This design was run with a modified .lib file in place of the original IHP SG13G2 PDK's. Gate delays, capacitances and power were changed (see the excerpt below), so these are not the results of the original IHP SG13G2. The PDK's .lef, .gds and wire RC files are unchanged.

## config.mk

```make
export PLATFORM = ihp-sg13g2
export DESIGN_NAME = arb_sched8
export DESIGN_NICKNAME = d
export VERILOG_FILES = /design/src/rtl/arb_pkg.sv /design/src/rtl/arb_pick.sv /design/src/rtl/arb_sched8.sv
export SDC_FILE = /design/constraint.sdc
export NUM_CORES = 1
export LEC_CHECK = 0
export ABC_AREA = 1
export BUFFER_PORTS_ARGS = -buffer_cell sg13g2_buf_2
export CAP_MARGIN = 20
export CORE_AREA = 18 18 92 167
export CTS_BUF_LIST = sg13g2_buf_4 sg13g2_buf_8
export CTS_CLUSTER_SIZE = 7
export DETAILED_ROUTE_END_ITERATION = 8
export DIE_AREA = 0 0 110 185
export GPL_ROUTABILITY_DRIVEN = 0
export LIB_FILES = /design/modified/sg13g2_stdcell_typ_1p20V_25C.lib
export PLACE_DENSITY_LB_ADDON = 0.2
export SYNTH_ARGS = -nofsm -noshare
export SYNTH_HDL_FRONTEND = slang
export SYNTH_SLANG_ARGS = --single-unit
```

## constraint.sdc

```tcl
create_clock -name clk_i -period 2.7 [get_ports clk_i]
set_clock_uncertainty 0.15 [all_clocks]
set_input_delay 0.405 -clock clk_i [delete_from_list [all_inputs] [get_ports clk_i]]
set_output_delay 0.405 -clock clk_i [all_outputs]
set_load 0.005 [all_outputs]
```

## src/rtl/arb_pkg.sv

```systemverilog
// Shared constants, state encoding and helpers for the eight-requester arbiter.
package arb_pkg;

  localparam int unsigned N              = 8;
  localparam int unsigned IDXW           = 3;
  localparam int unsigned MaxHoldDefault = 16;

  typedef enum logic {
    StIdle  = 1'b0,
    StGrant = 1'b1
  } arb_state_e;

  // Decode a requester index into a one-hot grant vector.
  function automatic logic [N-1:0] idx2onehot(input logic [IDXW-1:0] idx);
    logic [N-1:0] oh;
    oh      = '0;
    oh[idx] = 1'b1;
    return oh;
  endfunction

endpackage

```

## src/rtl/arb_pick.sv

```systemverilog
// Combinational winner search: descending from start_i with wrap when rr_i is set,
// otherwise plain highest-index-wins.
module arb_pick
  import arb_pkg::*;
(
  input  logic [N-1:0]    req_i,
  input  logic [IDXW-1:0] start_i,
  input  logic            rr_i,
  output logic [IDXW-1:0] idx_o,
  output logic            any_o
);

  // Walk the candidates in priority order and keep the first one that is requesting.
  always_comb begin
    logic [IDXW-1:0] base;
    logic [IDXW-1:0] cand;
    logic            found;
    idx_o = '0;
    found = 1'b0;
    cand  = '0;
    base  = rr_i ? start_i : IDXW'(N - 1);
    for (int unsigned i = 0; i < N; i++) begin
      // Index arithmetic is modulo N, so subtraction wraps 0 -> 7.
      cand = base - IDXW'(i);
      if (!found && req_i[cand]) begin
        idx_o = cand;
        found = 1'b1;
      end
    end
    any_o = |req_i;
  end

endmodule

```

## src/rtl/arb_sched8.sv

```systemverilog
// Eight-requester arbiter: fixed-priority or round-robin pick, registered one-hot grant held
// while the owner keeps requesting, with a hold timeout in round-robin mode.
module arb_sched8
  import arb_pkg::*;
#(
  parameter int unsigned MaxHold = MaxHoldDefault
) (
  input  logic            clk_i,
  input  logic            rst_ni,
  input  logic            en_i,
  input  logic            mode_i,
  input  logic [N-1:0]    req_i,
  output logic [N-1:0]    gnt_o,
  output logic [IDXW-1:0] gnt_idx_o,
  output logic            gnt_valid_o,
  output logic            timeout_o
);

  localparam logic [7:0] HoldLast = 8'(MaxHold - 1);

  arb_state_e      state_q;
  logic [N-1:0]    gnt_q;
  logic [IDXW-1:0] gnt_idx_q;
  logic            gnt_valid_q;
  logic            timeout_q;
  logic [IDXW-1:0] last_idx_q;
  logic [7:0]      hold_cnt_q;
  logic            mode_q;

  logic [IDXW-1:0] pick_start;
  logic [IDXW-1:0] pick_idx;
  logic            pick_any;
  logic            owner_drop;
  logic            hold_expired;

  // Round-robin search begins just below the previous winner.
  assign pick_start = last_idx_q - IDXW'(1);

  arb_pick u_pick (
    .req_i   (req_i),
    .start_i (pick_start),
    .rr_i    (mode_i),
    .idx_o   (pick_idx),
    .any_o   (pick_any)
  );

  // Release conditions for the current owner.
  always_comb begin
    owner_drop   = ~req_i[gnt_idx_q];
    hold_expired = mode_q && (hold_cnt_q == HoldLast) && (|(req_i & ~gnt_q));
  end

  // Arbiter FSM with registered grant outputs.
  always_ff @(posedge clk_i or negedge rst_ni) begin
    if (!rst_ni) begin
      state_q     <= StIdle;
      gnt_q       <= '0;
      gnt_idx_q   <= '0;
      gnt_valid_q <= 1'b0;
      timeout_q   <= 1'b0;
      last_idx_q  <= '0;
      hold_cnt_q  <= '0;
      mode_q      <= 1'b0;
    end else begin
      timeout_q <= 1'b0;
      case (state_q)
        StIdle: begin
          if (en_i && pick_any) begin
            state_q     <= StGrant;
            gnt_q       <= idx2onehot(pick_idx);
            gnt_idx_q   <= pick_idx;
            gnt_valid_q <= 1'b1;
            last_idx_q  <= pick_idx;
            hold_cnt_q  <= '0;
            mode_q      <= mode_i;
          end
        end
        StGrant: begin
          if (owner_drop || !en_i || hold_expired) begin
            state_q     <= StIdle;
            gnt_q       <= '0;
            gnt_idx_q   <= '0;
            gnt_valid_q <= 1'b0;
            // Owner drop and disable take precedence; only a pure hold expiry reports timeout.
            timeout_q   <= !owner_drop && en_i;
          end else if (hold_cnt_q != HoldLast) begin
            hold_cnt_q <= hold_cnt_q + 8'd1;
          end
        end
        default: state_q <= StIdle;
      endcase
    end
  end

  assign gnt_o       = gnt_q;
  assign gnt_idx_o   = gnt_idx_q;
  assign gnt_valid_o = gnt_valid_q;
  assign timeout_o   = timeout_q;

endmodule

```

## ihp-sg13g2_excerpts/config.mk

```make
# Some lines of ihp-sg13g2/config.mk
# The design's config.mk overrides what is set with ?=.
export DONT_USE_CELLS += \
sg13g2_lgcp_1 \
sg13g2_sighold \
sg13g2_slgcp_1 \
sg13g2_dfrbp_2
export IO_PLACER_V ?= Metal2
export IO_PLACER_H ?= Metal3
export MIN_ROUTING_LAYER    ?= Metal2
export MAX_ROUTING_LAYER    ?= Metal5
```

## ihp-sg13g2_excerpts/tech.lef

```lef
# Some lines of ihp-sg13g2/lef/sg13g2_tech.lef
LAYER Metal2
  TYPE ROUTING ;
  DIRECTION VERTICAL ;
  PITCH 0.48 ;
  WIDTH 0.20 ;
END Metal2
LAYER Metal3
  TYPE ROUTING ;
  DIRECTION HORIZONTAL ;
  PITCH 0.42 ;
  WIDTH 0.20 ;
END Metal3
LAYER Metal4
  TYPE ROUTING ;
  DIRECTION VERTICAL ;
  PITCH 0.48 ;
  WIDTH 0.20 ;
END Metal4
LAYER Metal5
  TYPE ROUTING ;
  DIRECTION HORIZONTAL ;
  PITCH 0.42 ;
  WIDTH 0.20 ;
END Metal5
# Some lines of ihp-sg13g2/lef/sg13g2_stdcell.lef
SITE CoreSite
  CLASS CORE ;
  SIZE 0.48 BY 3.78 ;
END CoreSite
```

## ihp-sg13g2_excerpts/setRC.tcl

```tcl
# Some lines of ihp-sg13g2/setRC.tcl
# Resistance in kohm and capacitance in pF, per um of wire. Final timing uses extracted values instead.
set_layer_rc -layer Metal2 -resistance 2.53519E-03 -capacitance 1.69121E-04
set_layer_rc -layer Metal3 -resistance 1.54329E-03 -capacitance 1.82832E-04
set_layer_rc -layer Metal4 -resistance 6.31424E-04 -capacitance 1.66454E-04
set_layer_rc -layer Metal5 -resistance 6.84051E-04 -capacitance 8.57431E-05
set_wire_rc -signal -resistance 2.07259E-03 -capacitance 1.73072E-04
set_wire_rc -clock -resistance 2.48603E-03 -capacitance 1.44812E-04
```

## ihp-sg13g2_excerpts/modified/cells.lib

```liberty
/* modified .lib: these are not the original PDK's values */
/* Excerpt of the modified library that the flow read. It holds, for a selection of cell families,
   the type with the most total area after synthesis of run 1. It also covers part of the worst
   setup path after layout of run 1. Delay tables are given for some arcs of that path, cut to the
   rows and columns near its slews and loads. Further tables are examples, with their first few
   index points only. Other cells, attributes and tables are omitted. */
/* /design/modified/sg13g2_stdcell_typ_1p20V_25C.lib (modified) */
library (sg13g2_stdcell_typ_1p20V_25C) {
  delay_model : table_lookup;
  capacitive_load_unit (1,pf);
  leakage_power_unit : "1pW";
  time_unit : "1ns";
  voltage_unit : "1V";
  input_threshold_pct_fall : 50;
  input_threshold_pct_rise : 50;
  nom_voltage : 1.2;
  output_threshold_pct_fall : 50;
  output_threshold_pct_rise : 50;
  slew_lower_threshold_pct_fall : 20;
  slew_lower_threshold_pct_rise : 20;
  slew_upper_threshold_pct_fall : 80;
  slew_upper_threshold_pct_rise : 80;
  power_lut_template (POWER_7x7ds1) {
    variable_1 : input_transition_time;
    variable_2 : total_output_net_capacitance;
  }
  lu_table_template (TIMING_DELAY_7x7ds1) {
    variable_1 : input_net_transition;
    variable_2 : total_output_net_capacitance;
  }
  power_lut_template (passive_POWER_7x1ds1) {
    variable_1 : input_transition_time;
  }
  cell (sg13g2_a21oi_1) {
    area : 9.072;
    cell_leakage_power : 93.8711;
    pin (Y) {
      direction : "output";
      function : "!((A1*A2)+B1)";
      timing () {
        related_pin : "A1";
        timing_sense : negative_unate;
        timing_type : combinational;
        cell_rise (TIMING_DELAY_7x7ds1) {
          index_1 ("0.0186, 0.0966, 0.174");
          index_2 ("0.001, 0.0234, 0.039");
          values ( \
            "0.0525394, 0.200147, 0.300984", \
            "0.0813655, 0.236501, 0.337813", \
            "0.097145, 0.267066, 0.369667" \
          );
        }
      }
    }
    pin (A1) {
      direction : "input";
      capacitance : 0.00247141;
      rise_capacitance : 0.00244845;
      fall_capacitance : 0.00249437;
    }
    pin (A2) {
      direction : "input";
      capacitance : 0.00250058;
      rise_capacitance : 0.00253857;
      fall_capacitance : 0.00246259;
    }
    pin (B1) {
      direction : "input";
      capacitance : 0.0023602;
      rise_capacitance : 0.00241802;
      fall_capacitance : 0.00230239;
    }
  }
  cell (sg13g2_and2_1) {
    area : 9.072;
    cell_leakage_power : 111.464;
    pin (X) {
      direction : "output";
      function : "(A*B)";
      timing () {
        related_pin : "A";
        timing_sense : positive_unate;
        timing_type : combinational;
        cell_rise (TIMING_DELAY_7x7ds1) {
          index_1 ("0.0186, 0.0966");
          index_2 ("0.001, 0.0234, 0.039");
          values ( \
            "0.0689494, 0.140485, 0.185936", \
            "0.102427, 0.174975, 0.220347" \
          );
        }
      }
    }
    pin (A) {
      direction : "input";
      capacitance : 0.00185607;
      rise_capacitance : 0.00185739;
      fall_capacitance : 0.00185474;
    }
    pin (B) {
      direction : "input";
      capacitance : 0.00185137;
      rise_capacitance : 0.00189033;
      fall_capacitance : 0.0018124;
    }
  }
  cell (sg13g2_buf_1) {
    area : 7.2576;
    pin (X) {
      direction : "output";
      function : "A";
      timing () {
        related_pin : "A";
        timing_sense : positive_unate;
        timing_type : combinational;
        cell_rise (TIMING_DELAY_7x7ds1) {
          index_1 ("0.0186, 0.0966, 0.174");
          index_2 ("0.0234, 0.039");
          values ( \
            "0.10263, 0.141413", \
            "0.132813, 0.171659", \
            "0.151993, 0.190765" \
          );
        }
      }
    }
    pin (A) {
      direction : "input";
      capacitance : 0.00199178;
      rise_capacitance : 0.0020176;
      fall_capacitance : 0.00196596;
    }
  }
  cell (sg13g2_buf_16) {
    area : 45.36;
    cell_leakage_power : 969.773;
    pin (X) {
      direction : "output";
      function : "A";
    }
    pin (A) {
      direction : "input";
      capacitance : 0.0150039;
      rise_capacitance : 0.0152555;
      fall_capacitance : 0.0147523;
    }
  }
  cell (sg13g2_dfrbpq_1) {
    area : 48.9888;
    cell_leakage_power : 357.361;
    pin (Q) {
      direction : "output";
      function : "IQ";
      timing () {
        related_pin : "CLK";
        timing_sense : non_unate;
        timing_type : rising_edge;
        cell_rise (TIMING_DELAY_7x7ds1) {
          index_1 ("0.0186, 0.0966");
          index_2 ("0.001, 0.0234, 0.039");
          values ( \
            "0.156312, 0.221556, 0.264872", \
            "0.193883, 0.259702, 0.303134" \
          );
        }
      }
    }
    pin (CLK) {
      direction : "input";
      capacitance : 0.00243732;
      rise_capacitance : 0.00261303;
      fall_capacitance : 0.00223232;
      internal_power () {
        rise_power (passive_POWER_7x1ds1) {
          index_1 ("0.0186, 0.0966");
          values ( \
            "0.0135876, 0.0131124" \
          );
        }
      }
    }
    pin (D) {
      direction : "input";
      capacitance : 0.00124927;
      rise_capacitance : 0.00124039;
      fall_capacitance : 0.00125815;
    }
    pin (RESET_B) {
      direction : "input";
      capacitance : 0.00447626;
      rise_capacitance : 0.004485;
      fall_capacitance : 0.00446897;
    }
    ff (IQ,IQN) {
      clear : "RESET_B'";
      clocked_on : "CLK";
      next_state : "D";
    }
  }
  cell (sg13g2_inv_1) {
    area : 5.4432;
    cell_leakage_power : 46.6224;
    pin (Y) {
      direction : "output";
      function : "!(A)";
      internal_power () {
        related_pin : "A";
        rise_power (POWER_7x7ds1) {
          index_1 ("0.0186, 0.0966");
          index_2 ("0.001, 0.0234");
          values ( \
            "0.00156392, 0.00201111", \
            "0.00156346, 0.00176218" \
          );
        }
      }
    }
    pin (A) {
      direction : "input";
      capacitance : 0.00263805;
      rise_capacitance : 0.00268566;
      fall_capacitance : 0.00259045;
    }
  }
  cell (sg13g2_inv_4) {
    area : 10.8864;
    pin (Y) {
      direction : "output";
      function : "!(A)";
      timing () {
        related_pin : "A";
        timing_sense : negative_unate;
        timing_type : combinational;
        cell_fall (TIMING_DELAY_7x7ds1) {
          index_1 ("0.0186, 0.0966");
          index_2 ("0.001, 0.0936");
          values ( \
            "0.0196802, 0.0872583", \
            "0.0386962, 0.142389" \
          );
        }
      }
    }
    pin (A) {
      direction : "input";
      capacitance : 0.0103234;
      rise_capacitance : 0.0105085;
      fall_capacitance : 0.0101382;
    }
  }
  cell (sg13g2_mux2_1) {
    area : 18.144;
    cell_leakage_power : 110.853;
    pin (X) {
      direction : "output";
      function : "(!S*A0)+(S*A1)";
      timing () {
        related_pin : "A0";
        timing_sense : positive_unate;
        timing_type : combinational;
        cell_rise (TIMING_DELAY_7x7ds1) {
          index_1 ("0.0186, 0.0966");
          index_2 ("0.001, 0.0234, 0.039");
          values ( \
            "0.055989, 0.106037, 0.137495", \
            "0.081157, 0.13144, 0.162967" \
          );
        }
      }
    }
    pin (A0) {
      direction : "input";
      capacitance : 0.00255811;
      rise_capacitance : 0.00259717;
      fall_capacitance : 0.00251903;
    }
    pin (A1) {
      direction : "input";
      capacitance : 0.00265384;
      rise_capacitance : 0.00269275;
      fall_capacitance : 0.00261493;
    }
    pin (S) {
      direction : "input";
      capacitance : 0.00464629;
      rise_capacitance : 0.00468886;
      fall_capacitance : 0.00460371;
    }
  }
  cell (sg13g2_nand2_1) {
    area : 7.2576;
    cell_leakage_power : 56.0595;
    pin (Y) {
      direction : "output";
      function : "!(A*B)";
      timing () {
        related_pin : "A";
        timing_sense : negative_unate;
        timing_type : combinational;
        cell_rise (TIMING_DELAY_7x7ds1) {
          index_1 ("0.0186, 0.0966, 0.174");
          index_2 ("0.001, 0.0234");
          values ( \
            "0.0229452, 0.0877289", \
            "0.0441427, 0.130808", \
            "0.0547211, 0.164941" \
          );
        }
      }
      internal_power () {
        related_pin : "B";
        rise_power (POWER_7x7ds1) {
          index_1 ("0.0186, 0.0966");
          index_2 ("0.001, 0.0234");
          values ( \
            "0.00201406, 0.00216639", \
            "0.00185655, 0.00202584" \
          );
        }
      }
    }
    pin (A) {
      direction : "input";
      capacitance : 0.00227988;
      rise_capacitance : 0.00231284;
      fall_capacitance : 0.00224693;
    }
    pin (B) {
      direction : "input";
      capacitance : 0.00235271;
      rise_capacitance : 0.00244586;
      fall_capacitance : 0.00225956;
    }
  }
  cell (sg13g2_nand4_1) {
    area : 10.8864;
    pin (Y) {
      direction : "output";
      function : "!(A*B*C*D)";
      timing () {
        related_pin : "A";
        timing_sense : negative_unate;
        timing_type : combinational;
        cell_fall (TIMING_DELAY_7x7ds1) {
          index_1 ("0.0186, 0.0966, 0.174, 0.3294");
          index_2 ("0.001, 0.0234, 0.039");
          values ( \
            "0.0577136, 0.238572, 0.362302", \
            "0.0841166, 0.272196, 0.39639", \
            "0.10272, 0.305772, 0.430748", \
            "0.129346, 0.366452, 0.497645" \
          );
        }
      }
    }
    pin (A) {
      direction : "input";
      capacitance : 0.00226811;
      rise_capacitance : 0.00229295;
      fall_capacitance : 0.00224327;
    }
    pin (B) {
      direction : "input";
      capacitance : 0.00237817;
      rise_capacitance : 0.00245451;
      fall_capacitance : 0.00230182;
    }
    pin (C) {
      direction : "input";
      capacitance : 0.00239297;
      rise_capacitance : 0.00247935;
      fall_capacitance : 0.00230658;
    }
    pin (D) {
      direction : "input";
      capacitance : 0.00236948;
      rise_capacitance : 0.0024658;
      fall_capacitance : 0.00227316;
    }
  }
  cell (sg13g2_nor2_1) {
    area : 7.2576;
    cell_leakage_power : 52.2418;
    pin (Y) {
      direction : "output";
      function : "!(A+B)";
      timing () {
        related_pin : "A";
        timing_sense : negative_unate;
        timing_type : combinational;
        cell_rise (TIMING_DELAY_7x7ds1) {
          index_1 ("0.0186, 0.0966");
          index_2 ("0.001, 0.0234");
          values ( \
            "0.0377531, 0.155625", \
            "0.0590495, 0.183636" \
          );
        }
      }
    }
    pin (A) {
      direction : "input";
      capacitance : 0.00291905;
      rise_capacitance : 0.00289169;
      fall_capacitance : 0.00294641;
    }
    pin (B) {
      direction : "input";
      capacitance : 0.0028023;
      rise_capacitance : 0.00287306;
      fall_capacitance : 0.00273153;
    }
  }
  cell (sg13g2_nor2_2) {
    area : 10.8864;
    pin (Y) {
      direction : "output";
      function : "!(A+B)";
      timing () {
        related_pin : "A";
        timing_sense : negative_unate;
        timing_type : combinational;
        cell_rise (TIMING_DELAY_7x7ds1) {
          index_1 ("0.0186, 0.0966");
          index_2 ("0.001, 0.0234, 0.039");
          values ( \
            "0.0354551, 0.0955827, 0.136404", \
            "0.0564553, 0.123208, 0.164746" \
          );
        }
      }
    }
    pin (A) {
      direction : "input";
      capacitance : 0.00557119;
      rise_capacitance : 0.0055273;
      fall_capacitance : 0.00561508;
    }
    pin (B) {
      direction : "input";
      capacitance : 0.00538015;
      rise_capacitance : 0.00552108;
      fall_capacitance : 0.00523921;
    }
  }
  cell (sg13g2_o21ai_1) {
    area : 9.072;
    cell_leakage_power : 53.1888;
    pin (Y) {
      direction : "output";
      function : "!((A1+A2)*B1)";
      timing () {
        related_pin : "A2";
        timing_sense : negative_unate;
        timing_type : combinational;
        cell_fall (TIMING_DELAY_7x7ds1) {
          index_1 ("0.0186, 0.0966");
          index_2 ("0.001, 0.0234");
          values ( \
            "0.0432546, 0.14704", \
            "0.0688222, 0.185615" \
          );
        }
      }
    }
    pin (A1) {
      direction : "input";
      capacitance : 0.00259609;
      rise_capacitance : 0.00266742;
      fall_capacitance : 0.00252477;
    }
    pin (A2) {
      direction : "input";
      capacitance : 0.00257226;
      rise_capacitance : 0.00271621;
      fall_capacitance : 0.00242832;
    }
    pin (B1) {
      direction : "input";
      capacitance : 0.00247142;
      rise_capacitance : 0.00254071;
      fall_capacitance : 0.00240212;
    }
  }
  cell (sg13g2_or2_1) {
    area : 9.072;
    cell_leakage_power : 54.0006;
    pin (X) {
      direction : "output";
      function : "(A+B)";
      timing () {
        related_pin : "A";
        timing_sense : positive_unate;
        timing_type : combinational;
        cell_rise (TIMING_DELAY_7x7ds1) {
          index_1 ("0.0186, 0.0966, 0.174");
          index_2 ("0.001, 0.0234, 0.039");
          values ( \
            "0.0394567, 0.0856387, 0.116042", \
            "0.0654713, 0.11202, 0.14246", \
            "0.0822479, 0.129405, 0.159816" \
          );
        }
      }
    }
    pin (A) {
      direction : "input";
      capacitance : 0.00212313;
      rise_capacitance : 0.002115;
      fall_capacitance : 0.00213124;
    }
    pin (B) {
      direction : "input";
      capacitance : 0.00197552;
      rise_capacitance : 0.00202011;
      fall_capacitance : 0.00193093;
    }
  }
  cell (sg13g2_xnor2_1) {
    area : 14.5152;
    cell_leakage_power : 163.604;
    pin (Y) {
      direction : "output";
      function : "!(A^B)";
      timing () {
        related_pin : "A";
        timing_sense : non_unate;
        timing_type : combinational;
        cell_rise (TIMING_DELAY_7x7ds1) {
          index_1 ("0.0186, 0.0966, 0.174");
          index_2 ("0.001, 0.0234");
          values ( \
            "0.0505884, 0.173366", \
            "0.0762022, 0.203282", \
            "0.0921139, 0.229121" \
          );
        }
      }
    }
    pin (A) {
      direction : "input";
      capacitance : 0.00444121;
      rise_capacitance : 0.00446743;
      fall_capacitance : 0.00441499;
    }
    pin (B) {
      direction : "input";
      capacitance : 0.00401976;
      rise_capacitance : 0.00403659;
      fall_capacitance : 0.00400294;
    }
  }
}
```

# results with the modified .lib
## The excerpt's cells in the synthesized netlist of run 1

Cells by type:

| library cell | number | total area (sq um) |
|---|---|---|
| dfrbpq_1 | 26 | 1273.7 |
| nand2_1 | 77 | 558.8 |
| inv_1 | 38 | 206.8 |
| nor2_1 | 27 | 196.0 |
| a21oi_1 | 16 | 145.2 |
| o21ai_1 | 13 | 117.9 |
| nand4_1 | 7 | 76.2 |
| buf_16 | 1 | 45.4 |
| nor2_2 | 4 | 43.5 |
| mux2_1 | 2 | 36.3 |
| xnor2_1 | 2 | 29.0 |
| and2_1 | 2 | 18.1 |
| inv_4 | 1 | 10.9 |
| or2_1 | 1 | 9.1 |
| buf_1 | 1 | 7.3 |
| types not in the excerpt (13) | 65 | 656.7 |
| all cells | 283 | 3430.9 |

## Worst setup path after layout of run 1, arc by arc

With extracted wires. A load is pins plus wire; the timer also models wire resistance, so a delay can differ from the table's value at that load.

- Path type: input to register
- Input arrival: 0.4050 ns

Arc by arc:

| library cell | timing arc | edge in and out | input wire delay (ns) | input slew (ns) | fanout | load capacitance (pF) | cell delay (ns) | output arrival (ns) |
|---|---|---|---|---|---|---|---|---|
| buf_2 | A->X | rise->rise | 0.0000 | 0.0001 | 3 | 0.0106 | 0.0549 | 0.4600 |
| buf_1 | A->X | rise->rise | 0.0001 | 0.0281 | 8 | 0.0351 | 0.1353 | 0.5954 |
| inv_1 | A->Y | rise->fall | 0.0004 | 0.1323 | 3 | 0.0224 | 0.1568 | 0.7526 |
| nor3_1 | A->Y | fall->rise | 0.0001 | 0.1260 | 4 | 0.0201 | 0.2528 | 1.0054 |
| inv_1 | A->Y | rise->fall | 0.0005 | 0.2518 | 2 | 0.0070 | 0.1084 | 1.1144 |
| nor2_1 | A->Y | fall->rise | 0.0000 | 0.0782 | 2 | 0.0090 | 0.0977 | 1.2121 |
| o21ai_1 | A2->Y | rise->fall | 0.0001 | 0.0838 | 2 | 0.0098 | 0.1094 | 1.3216 |
| nor3_2 | C->Y | fall->rise | 0.0001 | 0.0854 | 4 | 0.0151 | 0.1184 | 1.4401 |
| nand4_1 | A->Y | rise->fall | 0.0001 | 0.1189 | 3 | 0.0109 | 0.1748 | 1.6150 |
| nor2_1 | B->Y | fall->rise | 0.0002 | 0.1608 | 1 | 0.0026 | 0.0723 | 1.6875 |
| nand2b_2 | A_N->Y | rise->rise | 0.0000 | 0.0589 | 5 | 0.0290 | 0.1313 | 1.8188 |
| inv_4 | A->Y | rise->fall | 0.0006 | 0.0792 | 3 | 0.0127 | 0.0465 | 1.8659 |
| nor2_2 | A->Y | fall->rise | 0.0002 | 0.0306 | 2 | 0.0072 | 0.0554 | 1.9215 |
| nand2_1 | A->Y | rise->fall | 0.0001 | 0.0539 | 1 | 0.0068 | 0.0676 | 1.9892 |
| nand2_1 | A->Y | fall->rise | 0.0001 | 0.0556 | 1 | 0.0037 | 0.0419 | 2.0312 |

- Arrival: 2.0313 ns
- Required time: 2.5560 ns
- Path slack: 0.5247 ns

# results with the modified .lib
==> results of run 1 <==
==> routing by layer <==
layer,vias to the layer above,routed length [um],part of all wire,global-route usage
Metal1,1002,-,-,-
Metal2,836,3540,0.50,0.131
Metal3,48,3270,0.46,0.0804
Metal4,3,304,0.043,0
Metal5,-,19,0.0027,0
==> state kept, by name, indices dropped and copies added, names as in the netlist <==
| name | cells |
|---|---|
| timeout_o | 1 |
| gnt_valid_o | 1 |
| hold_cnt_q | 8 |
| state_q | 1 |
| gnt_idx_o | 3 |
| gnt_o | 8 |
| last_idx_q | 3 |
| mode_q | 1 |
==> power breakdown <==
group / switching (mW) / internal (mW)
Sequential: 0.0626 / 0.863
Clock: 0.0888 / 0.199
Combinational: 0.444 / 0.337
Total: 0.595 / 1.40
==> worst max path at each step <==
stage	from	to	slack, ps
after detailed placement	mode_i	gnt_o[4]$_DFFE_PN0P_	360
after global routing	mode_i	gnt_o[4]$_DFFE_PN0P_	230
after floorplan	mode_i	gnt_o[5]$_DFFE_PN0P_	910
after global placement	mode_i	gnt_o[4]$_DFFE_PN0P_	370
after CTS	mode_i	gnt_o[4]$_DFFE_PN0P_	480
final	mode_i	gnt_o[4]$_DFFE_PN0P_	520
==> per-stage QoR <==
stage	cells	hold WS [ps]	util	power [mW]
2_1_floorplan	283	112	-	1.50
3_3_place_gp	313	129	0.336	1.71
3_5_place_dp	313	128	0.336	1.71
4_1_cts	320	134	0.348	2.00
5_1_grt	320	148	0.348	2.14
6_report	320	133	0.348	2.00
==> cells in the final DEF, fill, tap and decap left out, drive strengths merged, types with 3 or more instances in the layout <==
master / n
nand3: 25
nand2: 83
a22oi: 3
nor2b: 9
o21ai: 13
nor2: 31
a21oi: 16
buf: 38
nand4: 7
dfrbpq: 26
nand2b: 3
inv: 44
nor3: 12
==> worst reg2reg max path, stage delays in order, from the launching register on <==
cell and delay (ps):
dfrbpq_1 190, buf_1 130, nand2_2 80, buf_1 130, inv_2 70, nand2_1 70
nand3_1 70, nand2_1 60, nor2_1 80, o21ai_1 110, nor3_2 120, nand4_1 170
nor2_1 70, nand2b_2 130, inv_4 50, nor2_2 60, nand2_1 70, nand2_1 40
==> cell families (layout without fill, tap and decap cells) <==
group,after synthesis,in the layout,synth area share
and+or+nand+nor,175,175,0.428
muxes,2,2,0.0106
AOI/OAI and AO/OA,33,33,0.0899
xor gates and xnor gates,2,2,0.00846
DFF,26,26,0.371
buffers and inverters,45,82,0.0920
==> layout make-up <==
type                    instances  area (sq um)
fillers                       757          7060
multi-input cells             212          1840
flip-flops and latches         26          1270
repair buffers                 33           283
inverters                      42           240
clock buffers                   5           118
clock inverters                 2          10.9
==> run metrics, run 1 <==
Starting Density=0.317; number of buffers created by CTS=5; IO buf count=24; critical path's slowest cell=nor3_1; initial antenna violation count=0; Slew Viols, Final=0; # Taps=0; GRT overflow=0; # DRC=0; WP buf/inv=5; Cell Rows=39; Place WS=359 ps; chip height=185 um; routed vias/inst=5.90; root buffer cell=buf_8; share of the synthesized area in the top cell type=0.371; # clock sinks=26; FMAX=0.460 GHz; Clock Pin Slew Worst Setup and Hold Paths=30 ps; design area=3770 sq um; register area share after synthesis=0.371; max-cap viol count=0; top_reg_cell synth=dfrbpq_1; Post-CTS Hold Buffers=0; Post-synth top cells=nand2_1, inv_1, nor2_1; area grow syn2layout=9.78%; GRT Total Usage=0.0511; Synth area leader=dfrbpq_1; Die X=110 um; share of cells above drive strength 1=0.153; FF-to-FF path depth=17; synth warn=1; max-fanout violation count=0; CP Capture Type=flip-flop; CORE AREA=10800 sq um; drt pass-1 iters=4; Hold WC Path Type=reg2reg; Worst Path Required=2560 ps; Netlist cell types=28; Max-slew headroom=0.900; WHS Path Cells=2; final setup violating endpoints=0; Post-Syn Area per Cell=12.1 sq um; Final ANT Viol Nets=0; clk buf depth=2; Total Neg Setup Slack=0 ps; unrepaired setup endpoints after global routing=no; number of setup buffers added after CTS=0; syn_nets=295; largest net degree at the start of global routing=9; register bit count reported by yosys=26; Crit Path Class=in2reg; Final period util=0.806; final hold vios=0; crit-path cells=buf_2, buf_1, inv_1, nor3_1, inv_1, nor2_1, o21ai_1, nor3_2, nand4_1, nor2_1, nand2b_2, inv_4, nor2_2, nand2_1, nand2_1; cell depth of the worst setup path=15; Syn Std Cell Area=3430 sq um; Tightest Pin Transition=252 ps; Gate Count Post-Synth=283; DRT iter0 DRCs=85; crit path DAT=2030 ps; r2r setup slk=740 ps; Tmin final=2180 ps; maximum VDD drop=3.14 mV; CP max stage delay=250 ps; CTS tree=built; worst r2r src=last_idx_q[0]$_DFFE_PN0P_; wire per inst=22.3 um; worst r2r dst=gnt_o[4]$_DFFE_PN0P_; Pwr per Cell Area=530 nW/um^2; DPL Wire Length=5.84 mm; critical path's top delay family=simple AND/OR/NAND/NOR gates; Cell Area, Placed=3640 sq um; final net count=332; vias in the first global route=1878; crit-path max FO=8; full die area=20400 sq um; count leader, synth=nand2_1; Critical Path Start Type=primary input; Post-CTS Resized=0; via count=1889; final setup margin=525 ps; HP Start=hold_cnt_q[1]$_DFFE_PN0P_; htree depth=2; # IOs=25; hold endpoint=hold_cnt_q[1]$_DFFE_PN0P_; Worst-Skew Late Latency=120 ps; Synth area leaders=dfrbpq_1, nand2_1, nand3_1; first-pass GRT wire length=11.5 mm; Pleak=333 nW; drt total wl=7.13 mm; diode count=0; run status=finished, final reports clean
(Power assumes the default switching activity.)
==> run 2: changes to the inputs <==
Clock period 2.7 ns to 2.3 ns, I/O delays scaled along.
# results with the modified .lib
==> run metrics, run 2 (synthesized netlist as in run 1, its figures left out) <==
crit-path max FO=8 (unchanged); FF/Latch Area=1270 sq um (unchanged); crit-path cells=buf_2, buf_1, nand2_2, buf_1, inv_2, nand2_1, nand3_1, nand2_1, inv_1, o21ai_1, nor3_2, nand4_1, nand2_1, nor2_1, nor3_2, nand3_1, nand2_1; first-pass GRT wire length=12.0 mm (+4.4%); initial antenna violation count=0 (unchanged); chip height=185 um (unchanged); unrepaired setup endpoints after global routing=no; Tmin final=1990 ps; maximum VDD drop=4.14 mV (+32%); root buffer cell=buf_8; max-fanout violation count=0 (unchanged); htree depth=2 (unchanged); Multi-input gate area=1840 sq um (unchanged); Tightest Pin Transition=201 ps (-51.2 ps); number of buffers created by CTS=5 (unchanged); Final period util=0.865; final net count=338 (+1.8%); # IOs=25 (unchanged); CP max stage delay=180 ps (-70 ps); crit path DAT=1850 ps (-180 ps); critical path's slowest cell=nand4_1; # Taps=0 (unchanged); full die area=20400 sq um (unchanged); Hold WC Path Type=reg2reg; drt pass-1 iters=4 (unchanged); share of cells above drive strength 1=0.150 (-0.00282); FMAX=0.503 GHz; Crit Path Class=in2reg; via count=1938 (+2.6%); Die X=110 um (unchanged); Pwr per Cell Area=620 nW/um^2 (+17%); # DRC=0 (unchanged); final hold vios=0 (unchanged); CP dominant cell by count=nand2_1; final setup margin=311 ps (-213 ps); DPL Wire Length=6.02 mm (+3.0%); Cell Area, Placed=3680 sq um (+1.2%); CTS tree=built; Starting Density=0.317 (unchanged); CP Capture Type=flip-flop; # clock sinks=26 (unchanged); CORE AREA=10800 sq um (unchanged); routed vias/inst=5.94 (+0.71%); wire per inst=22.4 um (+0.78%); design area=3810 sq um (+1.2%); Pleak=331 nW (-0.49%); Slew Viols, Final=0 (unchanged); Worst-Skew Late Latency=120 ps (about the same); most frequent cells in the layout=nand2_1, inv_1, nor2_1, dfrbpq_1, nand3_1; Place WS=206 ps (-153 ps); final setup violating endpoints=0 (unchanged); commonest non-fill, non-tap cell in the layout=nand2_1; Critical Path Start Type=primary input; critical path's top delay family=simple AND/OR/NAND/NOR gates; Post-CTS Hold Buffers=0 (unchanged); GRT Total Usage=0.0532 (+0.00210); area grow syn2layout=11.1%; largest net degree at the start of global routing=9 (unchanged); Max-slew headroom=0.920 (+0.0204); GRT overflow=0 (unchanged); Final ANT Viol Nets=0 (unchanged); WP buf/inv=5 (unchanged); power consumption=2.36 mW (+18%); clk buf depth=2 (unchanged); # fillers=754 (-0.40%); diode count=0 (unchanged); Total Neg Setup Slack=0 ps (unchanged); DRT iter0 DRCs=120 (+41%); Cell Rows=39 (unchanged); drt total wl=7.32 mm (+2.7%); max-cap viol count=0 (unchanged); vias in the first global route=2058 (+9.6%); Clock Pin Slew Worst Setup and Hold Paths=30 ps (about the same); Worst Path Required=2160 ps (-400 ps); fin util=0.352 (+0.00402); run status=finished, final reports clean; Post-CTS Resized=0 (unchanged); number of setup buffers added after CTS=0 (unchanged); IO buf count=24 (unchanged)
-- run 2: worst min-delay path, cell delays in order (launching register included) --
cell      delay (ps)
dfrbpq_1         170
a21oi_1           50
nor3_1            30
-- run 2: routing by layer --
metal,wire [um],global-route usage,share of wire,vias to the layer above
Metal1,-,-,-,1017
Metal2,3750,0.136,0.51,887
Metal3,3370,0.0839,0.46,34
Metal4,191,0,0.026,0
Metal5,0,0,0,-
-- run 2: metrics by stage --
stage / hold slack [ps] / std cells
6_report: 135 / 326
5_1_grt: 153 / 326
4_1_cts: 142 / 326
3_5_place_dp: 134 / 319
3_3_place_gp: 125 / 319
2_1_floorplan: 112 / 283
-- run 2: path summary, 6_finish.rpt --
kind	from	endpoint	slack [ps]	cells after the start
min	hold_cnt_q[1]$_DFFE_PN0P_	hold_cnt_q[1]$_DFFE_PN0P_	140	2
max	mode_i	gnt_o[3]$_DFFE_PN0P_	310	17
max in group asynchronous	rst_ni	gnt_o[0]$_DFFE_PN0P_	1490	2
min reg2reg	hold_cnt_q[1]$_DFFE_PN0P_	hold_cnt_q[1]$_DFFE_PN0P_	140	2
max reg2reg	last_idx_q[0]$_DFFE_PN0P_	gnt_o[3]$_DFFE_PN0P_	330	16
min in group asynchronous	rst_ni	mode_q$_DFFE_PN0P_	250	1
-- run 2: power breakdown --
part | internal [mW] | total (mW) | switching (mW)
combinational | 0.404 | 0.932 | 0.528
sequential | 1.01 | 1.09 | 0.0768
clock | 0.234 | 0.338 | 0.104
total | 1.65 | 2.36 | 0.709
-- run 2: cell type report --
cell class | count | share of cell area
multi-input combinational | 212 | 0.483
timing repair buffer | 39 | 0.0857
clock inverter | 2 | 0.00286
inverter | 42 | 0.0629
sequential | 26 | 0.334
clock buffer | 5 | 0.0310
